**src/rtl/uart_tx_fifo.sv**
```systemverilog
// -----------------------------------------------------------------------------
// uart_tx_fifo
//
// Buffered UART transmitter. Bytes are accepted over a valid/ready handshake,
// queued in a small FIFO and sent LSB-first on uart_tx. Frames follow each
// other with no idle gap. The bit period is taken from clk_per_bit each time a
// frame starts and is held for the whole frame.
//
// Optional feature (compile-time macro):
//   UART_TX_PARITY_EN  adds an even-parity bit between the data bits and the
//                      stop bit, giving 8E1 frames of 11 bit periods. When the
//                      macro is undefined, frames are 8N1 with 10 bit periods.
//
// Parameters:
//   CLK_BITS    width of clk_per_bit and of the bit-period counter
//   FIFO_DEPTH  FIFO entries; must be a power of 2 and at least 2
//
// Ports:
//   clk          single clock, rising edge
//   rst          synchronous reset, active-high
//   clk_per_bit  clock cycles per UART bit, sampled at frame start
//   tx_data      byte to enqueue
//   tx_valid     tx_data is valid
//   tx_ready     FIFO can accept a byte (not full)
//   uart_tx      registered serial line, idle high
//   busy         frame in flight or FIFO non-empty
//   fifo_count   current FIFO occupancy
// -----------------------------------------------------------------------------
module uart_tx_fifo #(
  parameter int CLK_BITS   = 10,
  parameter int FIFO_DEPTH = 8
) (
  input  logic                          clk,
  input  logic                          rst,
  input  logic [CLK_BITS-1:0]           clk_per_bit,
  input  logic [7:0]                    tx_data,
  input  logic                          tx_valid,
  output logic                          tx_ready,
  output logic                          uart_tx,
  output logic                          busy,
  output logic [$clog2(FIFO_DEPTH):0]   fifo_count
);

  localparam int PTR_W = $clog2(FIFO_DEPTH);
  localparam int CNT_W = PTR_W + 1;

  localparam logic [CNT_W-1:0]    FULL_COUNT = CNT_W'(FIFO_DEPTH);
  localparam logic [CNT_W-1:0]    CNT_ONE    = CNT_W'(1);
  localparam logic [PTR_W-1:0]    PTR_ONE    = PTR_W'(1);
  localparam logic [CLK_BITS-1:0] PER_ONE    = CLK_BITS'(1);

  localparam logic [2:0] ST_IDLE   = 3'd0;
  localparam logic [2:0] ST_START  = 3'd1;
  localparam logic [2:0] ST_DATA   = 3'd2;
`ifdef UART_TX_PARITY_EN
  localparam logic [2:0] ST_PARITY = 3'd3;
`endif
  localparam logic [2:0] ST_STOP   = 3'd4;

  // Line level for a given state. data_bit carries the shift LSB in DATA and
  // the parity bit in PARITY.
  function automatic logic line_level(input logic [2:0] st, input logic data_bit);
    logic lvl;
    lvl = 1'b1;
    case (st)
      ST_START:  lvl = 1'b0;
      ST_DATA:   lvl = data_bit;
`ifdef UART_TX_PARITY_EN
      ST_PARITY: lvl = data_bit;
`endif
      default:   lvl = 1'b1;
    endcase
    return lvl;
  endfunction

  // Control state (reset)
  logic [2:0]          state_q, state_d;
  logic [CLK_BITS-1:0] cnt_q, cnt_d;
  logic [2:0]          bit_idx_q, bit_idx_d;
  logic [PTR_W-1:0]    wr_ptr_q, wr_ptr_d;
  logic [PTR_W-1:0]    rd_ptr_q, rd_ptr_d;
  logic [CNT_W-1:0]    count_q, count_d;
  logic                uart_tx_q, uart_tx_d;

  // Datapath state (no reset)
  logic [7:0]          mem_q [FIFO_DEPTH];
  logic [7:0]          shift_q, shift_d;
  logic [CLK_BITS-1:0] period_q, period_d;
`ifdef UART_TX_PARITY_EN
  logic                parity_q, parity_d;
`endif

  logic full;
  logic empty;
  logic push;
  logic pop;
  logic can_start;
  logic bit_end;
  logic line_bit;

  always_comb begin
    full      = (count_q == FULL_COUNT);
    empty     = (count_q == '0);
    tx_ready  = !full;
    push      = tx_valid && !full;
    can_start = !empty && (clk_per_bit != '0);
    bit_end   = (cnt_q == period_q - PER_ONE);

    state_d   = state_q;
    cnt_d     = cnt_q;
    bit_idx_d = bit_idx_q;
    shift_d   = shift_q;
    period_d  = period_q;
`ifdef UART_TX_PARITY_EN
    parity_d  = parity_q;
`endif
    pop       = 1'b0;

    // The bit counter free-runs from 0 to period-1 in every non-idle state;
    // each wrap marks the end of one bit.
    if (state_q == ST_IDLE) begin
      cnt_d = '0;
    end else begin
      cnt_d = bit_end ? '0 : cnt_q + PER_ONE;
    end

    case (state_q)
      ST_IDLE: begin
        if (can_start) begin
          pop     = 1'b1;
          state_d = ST_START;
        end
      end
      ST_START: begin
        if (bit_end) begin
          state_d   = ST_DATA;
          bit_idx_d = 3'd0;
        end
      end
      ST_DATA: begin
        if (bit_end) begin
          if (bit_idx_q == 3'd7) begin
`ifdef UART_TX_PARITY_EN
            state_d = ST_PARITY;
`else
            state_d = ST_STOP;
`endif
          end else begin
            shift_d   = {1'b0, shift_q[7:1]};
            bit_idx_d = bit_idx_q + 3'd1;
          end
        end
      end
`ifdef UART_TX_PARITY_EN
      ST_PARITY: begin
        if (bit_end) begin
          state_d = ST_STOP;
        end
      end
`endif
      ST_STOP: begin
        // Chain straight into the next start bit when more data is waiting,
        // so consecutive frames have no idle cycles between them.
        if (bit_end) begin
          if (can_start) begin
            pop     = 1'b1;
            state_d = ST_START;
          end else begin
            state_d = ST_IDLE;
          end
        end
      end
      default: begin
        state_d = ST_IDLE;
      end
    endcase

    // Frame start: load the head byte and freeze the period for this frame.
    if (pop) begin
      shift_d  = mem_q[rd_ptr_q];
      period_d = clk_per_bit;
      cnt_d    = '0;
`ifdef UART_TX_PARITY_EN
      parity_d = ^mem_q[rd_ptr_q];
`endif
    end

    wr_ptr_d = push ? wr_ptr_q + PTR_ONE : wr_ptr_q;
    rd_ptr_d = pop  ? rd_ptr_q + PTR_ONE : rd_ptr_q;

    count_d = count_q;
    case ({push, pop})
      2'b10:   count_d = count_q + CNT_ONE;
      2'b01:   count_d = count_q - CNT_ONE;
      default: count_d = count_q;
    endcase

    // uart_tx is registered from the next state so the line changes on the
    // same edge as the state it belongs to.
`ifdef UART_TX_PARITY_EN
    line_bit = (state_d == ST_PARITY) ? parity_d : shift_d[0];
`else
    line_bit = shift_d[0];
`endif
    uart_tx_d = line_level(state_d, line_bit);
  end

  always_ff @(posedge clk) begin
    if (rst) begin
      state_q   <= ST_IDLE;
      cnt_q     <= '0;
      bit_idx_q <= 3'd0;
      wr_ptr_q  <= '0;
      rd_ptr_q  <= '0;
      count_q   <= '0;
      uart_tx_q <= 1'b1;
    end else begin
      state_q   <= state_d;
      cnt_q     <= cnt_d;
      bit_idx_q <= bit_idx_d;
      wr_ptr_q  <= wr_ptr_d;
      rd_ptr_q  <= rd_ptr_d;
      count_q   <= count_d;
      uart_tx_q <= uart_tx_d;
    end
  end

  always_ff @(posedge clk) begin
    if (push) begin
      mem_q[wr_ptr_q] <= tx_data;
    end
    shift_q  <= shift_d;
    period_q <= period_d;
`ifdef UART_TX_PARITY_EN
    parity_q <= parity_d;
`endif
  end

  assign uart_tx    = uart_tx_q;
  assign busy       = (state_q != ST_IDLE) || !empty;
  assign fifo_count = count_q;

endmodule

```
**config.mk**
```make
export PLATFORM = ihp-sg13g2
export DESIGN_NAME = uart_tx_fifo
export DESIGN_NICKNAME = d
export VERILOG_FILES = /design/src/rtl/uart_tx_fifo.sv
export SDC_FILE = /design/constraint.sdc
export NUM_CORES = 1
export LEC_CHECK = 0
export ABC_CLOCK_PERIOD_IN_PS = 2120
export BUFFER_PORTS_ARGS = -buffer_cell sg13g2_buf_4
export CORE_MARGIN = 22
export CORE_UTILIZATION = 26
export DETAILED_ROUTE_END_ITERATION = 10
export PLACE_DENSITY = 0.45
export SETUP_SLACK_MARGIN = 0.15
export SLEW_MARGIN = 5
export SYNTH_ARGS = -nofsm -noshare
export SYNTH_HDL_FRONTEND = slang
export SYNTH_SLANG_ARGS = --single-unit
export TNS_END_PERCENT = 50
```
**constraint.sdc**
```tcl
create_clock -name clk -period 2.12 [get_ports clk]
set_input_delay 0.106 -clock clk [delete_from_list [all_inputs] [get_ports clk]]
set_output_delay 0.106 -clock clk [all_outputs]
set_load 0.1 [all_outputs]
```
==> results.yml, run 1 <==
clock_tree:
  cts_made_buffers: 17
  h-tree-depth: 4
  path_clk_slew_ps: 30
  ctsRootBufferMaster: "buf_8"
  clkLatencyLatePin_ps: 300
  cts.path.max_buffers: 2
  cts.sinks: 112
  cts_tree: "done"
power:
  swShare_pct: 22.7
  p_leak_nw: 1670
  power_frac_clock_pct: 25.0
  power_frac_comb_pct: 22.9
  design_power_total_mw: 7.33
  power_frac_seq_pct: 52.1
  p_sw_mw: 1.67
  power_density_mw_per_mm2: 603
  power_report.internal_total_mw: 5.67
  vdd_drop_max_v: 0.00897
logic_synthesis:
  ys_warn_count: 1
  synth_cell_types: 36
  synth_area_leader_cell: "dfrbpq_1"
  synthDominantCellAreaShare_pct: 54.6
  synth_cells: 453
  synth_area_leaders: "dfrbpq_1, mux2_1, mux4_1"
  synth_area_mm2: 0.0101
  ys_seq_area_share_pct: 54.6
  synth_top_flop_cell: "dfrbpq_1"
  ys_ff_latch: 112
  avgSynthCellArea_um2: 22.2
  ys_top_cells_by_count: "dfrbpq_1, mux2_1, nor2_1"
  synth.most_common_cell: "dfrbpq_1"
global_routing:
  grt_pass1_wl_mm: 26.4
  grt_overflow: 0
  grt_pass1_vias: 3769
  grt_max_degree: 17
  antenna_found_initial: 0
  grtUsageTotal_pct: 4.08
placed_design:
  dp.cells: 575
  place_hpwl_mm: 12.5
  io_buffers: 27
  placed_area_mm2: 0.0110
  gp_congestion: 0.504
  place_ws_ps: 193
sta:
  fin_skew_ps: 4.79
  worst_slack_ps: 307
  finalSetupViolCount: 0
  finalHoldViolCount: 0
  period_share_pct: 85.5
  tightest_slew_ps: 727
  relSlewSlack_pct: 71.0
  min_period_ps: 1810
  tns_ps: 0
  drv_slew: 0
  drv_fanout: 1
  grt_setup_unrepaired: "yes"
  fmax_mhz: 552
  holdWs_ps: 28.1
floorplan:
  core.rowCount: 51
  die_area_mm2: 0.0579
  start_util_pct: 26.6
  die_h_um: 241
  tap_cells: 0
  ios: 28
  fp.dieW_um: 241
  core_area_mm2: 0.0378
final_layout:
  fin_nets: 634
  diodes: 0
  drive_above_1_share_pct: 11.0
  final_util_pct: 32.1
  seq_area_mm2: 0.00550
  final_cell_area_mm2: 0.0122
  filler_cell_count: 2421
  instances_no_fill: 626
  multiInputGateArea_mm2: 0.00411
  syn_to_final_growth_pct: 21.0
worst_hold_path:
  min_to: "mem_q[2][6]$_DFFE_PP_"
  hp-class: "in2reg"
  hold_start: "tx_data[6]"
  whs_path_depth: 2
worst_setup_path:
  startpoint_type: "flop"
  cp.required_ps: 2290
  critPathKind: "reg2reg"
  r2r_slack_ps: 310
  cp_data_arrival_time_ps: 1980
  worstSetupEndpointType: "flop"
  worst_r2r_endpoint: "fifo_count[3]$_SDFFE_PP0P_"
  reg2reg_from: "period_q[3]$_DFFE_PP_"
  path_max_fanout: 7
  r2r_cells: 9
detailed_routing:
  first_pass_iters: 4
  antenna_left: 0
  drc_errors: 0
  vias_per_cell: 5.64
  routed_wl_mm: 17.2
  drt_iter0_drc: 122
  post_drt_wl_per_cell_um: 27.4
  vias: 3531
status:
  status: "finished with violations"
  failed_checks: "fanout limit"
run:
  max_cap_viol_count: 0
==> state kept, by name (all words and copies together) (netlist names), named ones only <==
name / cells
cnt_q: 10
uart_tx: 1
rd_ptr_q: 3
mem_q: 64
wr_ptr_q: 3
bit_idx_q: 3
state_q: 3
shift_q: 8
period_q: 10
fifo_count: 4
==> critical path: stages, from the launching register on <==
cell,delay (ps)
dfrbpq_1,210
or4_1,250
nor3_2,100
mux2_1,200
or4_1,240
o21ai_1,130
buf_2,140
nand2_2,150
mux2_1,180
o21ai_1,90
==> placed cells by master, fill, tap and decap left out, types with 5 or more instances in the layout <==
cell and n:
buf_1 35, buf_4 28, inv_1 11, nand3_1 12, buf_16 16, nor4_1 7
xor2_1 9, nand2_1 25, and2_1 8, mux2_1 86, o21ai_1 11, nor2_1 32
dfrbpq_1 107, nor2b_1 10, buf_2 5, nand2b_1 6, nor3_1 6, mux4_1 16
a22oi_1 8, a21oi_1 6, tiehi 112, xnor2_1 14, dfrbpq_2 5, dlygate4sd3_1 14
==> logic make-up (layout without fill, tap and decap cells) <==
family                    count (synthesis)  in the layout  synth area share, %
DFF                                     112            112                 54.6
and+or+nand+nor                         132            132                 12.0
muxes                                   104            104                 22.0
xor gates and xnor gates                 23             23                 3.32
buffers and inverters                    48            110                 4.58
AOI/OAI and AO/OA                        33             33                 3.48
other                                     1            112               0.0722
==> area by class of cell <==
cell class | count | area share [%]
Timing Repair Buffer | 67 | 6.79
Tie cell | 112 | 6.68
Inverter | 11 | 0.492
Sequential cell | 112 | 45.2
Clock buffer | 32 | 7.05
Multi-Input combinational cell | 292 | 33.8
==> worst max-delay path by stage <==
stage | start | end | slack [ps] | depth (start not counted)
global placement | period_q[1]$_DFFE_PP_ | period_q[7]$_DFFE_PP_ | 240 | 8
detailed placement | period_q[1]$_DFFE_PP_ | period_q[4]$_DFFE_PP_ | 190 | 8
global route | period_q[3]$_DFFE_PP_ | fifo_count[3]$_SDFFE_PP0P_ | 140 | 9
CTS | period_q[1]$_DFFE_PP_ | period_q[4]$_DFFE_PP_ | 170 | 8
floorplan | fifo_count[0]$_SDFFE_PP0P_ | mem_q[3][0]$_DFFE_PP_ | 160 | 10
finish | period_q[3]$_DFFE_PP_ | fifo_count[3]$_SDFFE_PP0P_ | 310 | 9
==> power groups by stage <==
stage               Clock (mW)  Sequential (mW)  Combinational [mW]
finish                    1.83             3.82                1.68
global route              1.96             3.87                1.84
CTS                       1.89             3.83                1.65
detailed placement           0             3.85                1.63
global placement             0             3.84                1.62
floorplan                    0             3.83                1.38
==> timing repair <==
item / CTS / global route
hold endpoints to repair: 10 / 6
resized for setup: 0 / 8
hold buffers: 10 / 4
setup endpoints to repair: 0 / 24
setup buffers: 0 / 5
==> per-layer routing <==
| metal | wire length, µm | GRT usage [%] | vias to the layer above |
|---|---|---|---|
| Metal5 | 0 | 0 | - |
| Metal4 | 120 | 0 | 0 |
| Metal3 | 7610 | 6.76 | 25 |
| Metal2 | 9440 | 9.89 | 1586 |
| Metal1 | - | - | 1920 |
Note: power is estimated with default switching activity, not from simulation.
==> inputs of run 2 (changes only) <==
--- a/config.mk
+++ b/config.mk
@@ -5,6 +5,7 @@
 export SDC_FILE = /design/constraint.sdc
 export NUM_CORES = 1
 export LEC_CHECK = 0
+export ABC_AREA = 1
 export ABC_CLOCK_PERIOD_IN_PS = 2120
 export BUFFER_PORTS_ARGS = -buffer_cell sg13g2_buf_4
 export CORE_MARGIN = 22
==> run 2 against run 1 <==
Compared with the run above: the flow still finishes with violations (fanout limit); synthesized cell count up 49%; non-clock buffer count up 26; maximum frequency increased by 1.4%; flip-flop and latch count did not move; clock skew down 1.6 ps; clock-buffer cell count unchanged; worst setup slack gained 25 ps; sequential power rose by 4%; sequential share of layout area down 1.6 points; critical endpoint is now fifo_count[2]$_SDFFE_PP0P_; largest cell class unchanged.
==> results.yml, run 2 <==
floorplan:
  die_h_um: 241
  die_area_mm2: 0.0580
  tap_cells: 0
  fp.dieW_um: 241
  core.rowCount: 51
  ios: 28
  start_util_pct: 26.6
  core_area_mm2: 0.0379
final_layout:
  instances_no_fill: 881
  diodes: 0
  final_cell_mix: "nand2_1, tiehi, dfrbpq_1, o21ai_1, inv_1"
  largestRegisters: "mem_q x64, cnt_q x10, period_q x10"
  drive_above_1_share_pct: 10.9
  fin_nets: 889
  final_util_pct: 33.3
  filler_cell_count: 2533
  layout_commonest_cell: "nand2_1"
  largest_reg_flops: 64
  syn_to_final_growth_pct: 25.2
  regMostFlops: "mem_q"
global_routing:
  grt_max_degree: 17
  grt_pass1_wl_mm: 29.1
  antenna_found_initial: 0
  grt_overflow: 0
  grtUsageTotal_pct: 4.38
  grt_pass1_vias: 4613
sta:
  min_period_ps: 1790
  drv_fanout: 1
  finalSetupViolCount: 0
  drv_slew: 0
  finalHoldViolCount: 0
  period_share_pct: 84.3
  fmax_mhz: 559
  fin_skew_ps: 3.18
  holdWs_ps: 26.6
  tightest_slew_ps: 628
  relSlewSlack_pct: 75.0
  grt_setup_unrepaired: "yes"
placed_design:
  place_hpwl_mm: 14.0
  dp.cells: 821
  io_buffers: 27
  gp_congestion: 0.460
worst_setup_path:
  worst_r2r_endpoint: "fifo_count[2]$_SDFFE_PP0P_"
  path_cells: "nor2_2 -> nand3_1 -> nor2_2 -> nand3b_1 -> nand2_1 -> nand3b_1 -> nand2_2 -> nand3_1 -> nand2_2 -> nand3_1 -> buf_4 -> nand2_2 -> nand2_2 -> inv_2 -> nand2_2 -> nand2_2 -> nor2b_2"
  slowest_delay_ps: 190
  critPathKind: "reg2reg"
  cp.required_ps: 2300
  r2r_cells: 17
  r2r_slack_ps: 330
  worstSetupEndpointType: "flop"
  cp_data_arrival_time_ps: 1970
  worstSetupEndpoint: "fifo_count[2]$_SDFFE_PP0P_"
  path_max_fanout: 5
  startpoint: "period_q[1]$_DFFE_PP_"
  cpMostUsedCell: "nand2_2"
  startpoint_type: "flop"
  slowest_stage: "dfrbpq_2"
  reg2reg_from: "period_q[1]$_DFFE_PP_"
clock_tree:
  path_clk_slew_ps: 30
  cts.sinks: 112
  clkLatencyLatePin_ps: 300
  cts_made_buffers: 17
  cts_tree: "done"
  h-tree-depth: 4
  cts.path.max_buffers: 2
  ctsRootBufferMaster: "buf_8"
logic_synthesis:
  ys_warn_count: 1
  synth.most_common_cell: "nand2_1"
  ys_seq_area_share_pct: 54.4
  synth_area_leaders: "dfrbpq_1, nand2_1, o21ai_1"
  ys_ff_latch: 112
  synth_cells: 674
  synth_top_flop_cell: "dfrbpq_1"
  synthDominantCellAreaShare_pct: 54.4
  synth_area_leader_cell: "dfrbpq_1"
  avgSynthCellArea_um2: 15.0
  synth_area_mm2: 0.0101
  synth_cell_types: 30
  ys_top_cells_by_count: "nand2_1, dfrbpq_1, inv_1"
detailed_routing:
  drt_iter0_drc: 133
  routed_wl_mm: 18.5
  post_drt_wl_per_cell_um: 21.0
  drc_errors: 0
  vias_per_cell: 5.16
  antenna_left: 0
  vias: 4542
  first_pass_iters: 4
power:
  power_report.internal_total_mw: 5.67
  power_frac_clock_pct: 23.8
  design_power_total_mw: 7.76
  p_sw_mw: 2.08
  power_frac_comb_pct: 25.2
  vdd_drop_max_v: 0.00689
  p_leak_nw: 1630
  power_density_mw_per_mm2: 615
  swShare_pct: 26.9
  power_frac_seq_pct: 51.1
status:
  failed_checks: "fanout limit"
  status: "finished with violations"
run:
  max_cap_viol_count: 0
worst_hold_path:
  hp-class: "in2reg"
## run 2: changes by cell type in the layout (fill, tap and decap cells not counted), sizes merged, moves of 22 or more
cell	delta
nor2	+32
mux2	-88
o21ai	+71
inv	+76
buf	+22
a21oi	+61
nand2	+110
## run 2: logic make-up (layout without fill, tap and decap cells)
group | after synthesis | in the layout | share of synthesized area (%)
AO/OA/AOI/OAI | 166 | 166 | 15.3
XOR/XNOR | 7 | 7 | 1.01
buffers and inverters | 116 | 212 | 7.25
flip-flops | 112 | 112 | 54.4
other | 1 | 112 | 0.0720
AND/OR/NAND/NOR | 272 | 272 | 22.0
## run 2: stage by stage
step / setup TNS, ps / area, µm² / setup WS, ps
final: 0 / 12600 / 332
after global routing: 0 / 12600 / 118
after CTS: 0 / 12500 / 187
after detailed placement: 0 / 11400 / 198
after global placement: 0 / 11400 / 219
after floorplan: -978 / 11000 / -53.6
## run 2: how the worst min path moves through the flow
stage,startpoint,endpoint,slack (ps),cells past startpoint
2_1_floorplan,rst,state_q[0]$_SDFF_PP0_,170,1
3_3_place_gp,rd_ptr_q[2]$_SDFFE_PP0P_,rd_ptr_q[2]$_SDFFE_PP0P_,280,1
3_5_place_dp,rd_ptr_q[2]$_SDFFE_PP0P_,rd_ptr_q[2]$_SDFFE_PP0P_,270,1
4_1_cts,clk_per_bit[1],period_q[1]$_DFFE_PP_,8,3
5_1_grt,clk_per_bit[1],period_q[1]$_DFFE_PP_,10,3
6_report,clk_per_bit[1],period_q[1]$_DFFE_PP_,30,3
## run 2: area by class of cell
| type | count | area [µm²] | share of cell area (%) |
|---|---|---|---|
| Timing Repair Buffer | 93 | 1070 | 8.44 |
| Tie cell | 112 | 813 | 6.44 |
| Clock buffer | 32 | 858 | 6.80 |
| Inverter | 87 | 494 | 3.91 |
| Sequential cell | 112 | 5500 | 43.6 |
| Multi-Input combinational cell | 445 | 3890 | 30.9 |
## run 2: critical path, delay by kind of cell, from the launching register on
family        cells  cell delay (ps)
buf+inv           2              150
flops             1              190
simple gates     15             1330
## run 2: power groups by stage
stage | registers (mW) | logic, mW | clock network [mW]
finish | 3.96 | 1.95 | 1.84
global route | 4.02 | 2.22 | 1.97
CTS | 3.97 | 1.94 | 1.89
detailed placement | 4.00 | 1.91 | 0
global placement | 3.99 | 1.90 | 0
floorplan | 4.02 | 1.40 | 0
## run 2: per-layer routing
layer	track usage, %	up-vias	share of wire (%)	wire (µm)
Metal5	0	-	0	0
Metal4	0	0	0.86	160
Metal3	7.49	24	45	8350
Metal2	10.3	1948	54	10000
Metal1	-	2570	-	-
## run 2: what timing repair did
| item | 4_1_cts | 5_1_grt |
|---|---|---|
| endpoints found under the hold margin | 38 | 0 |
| endpoints found under the setup margin | 0 | 37 |
| gates resized for setup | 0 | 11 |
| hold buffers | 18 | 0 |
| setup buffers | 0 | 10 |
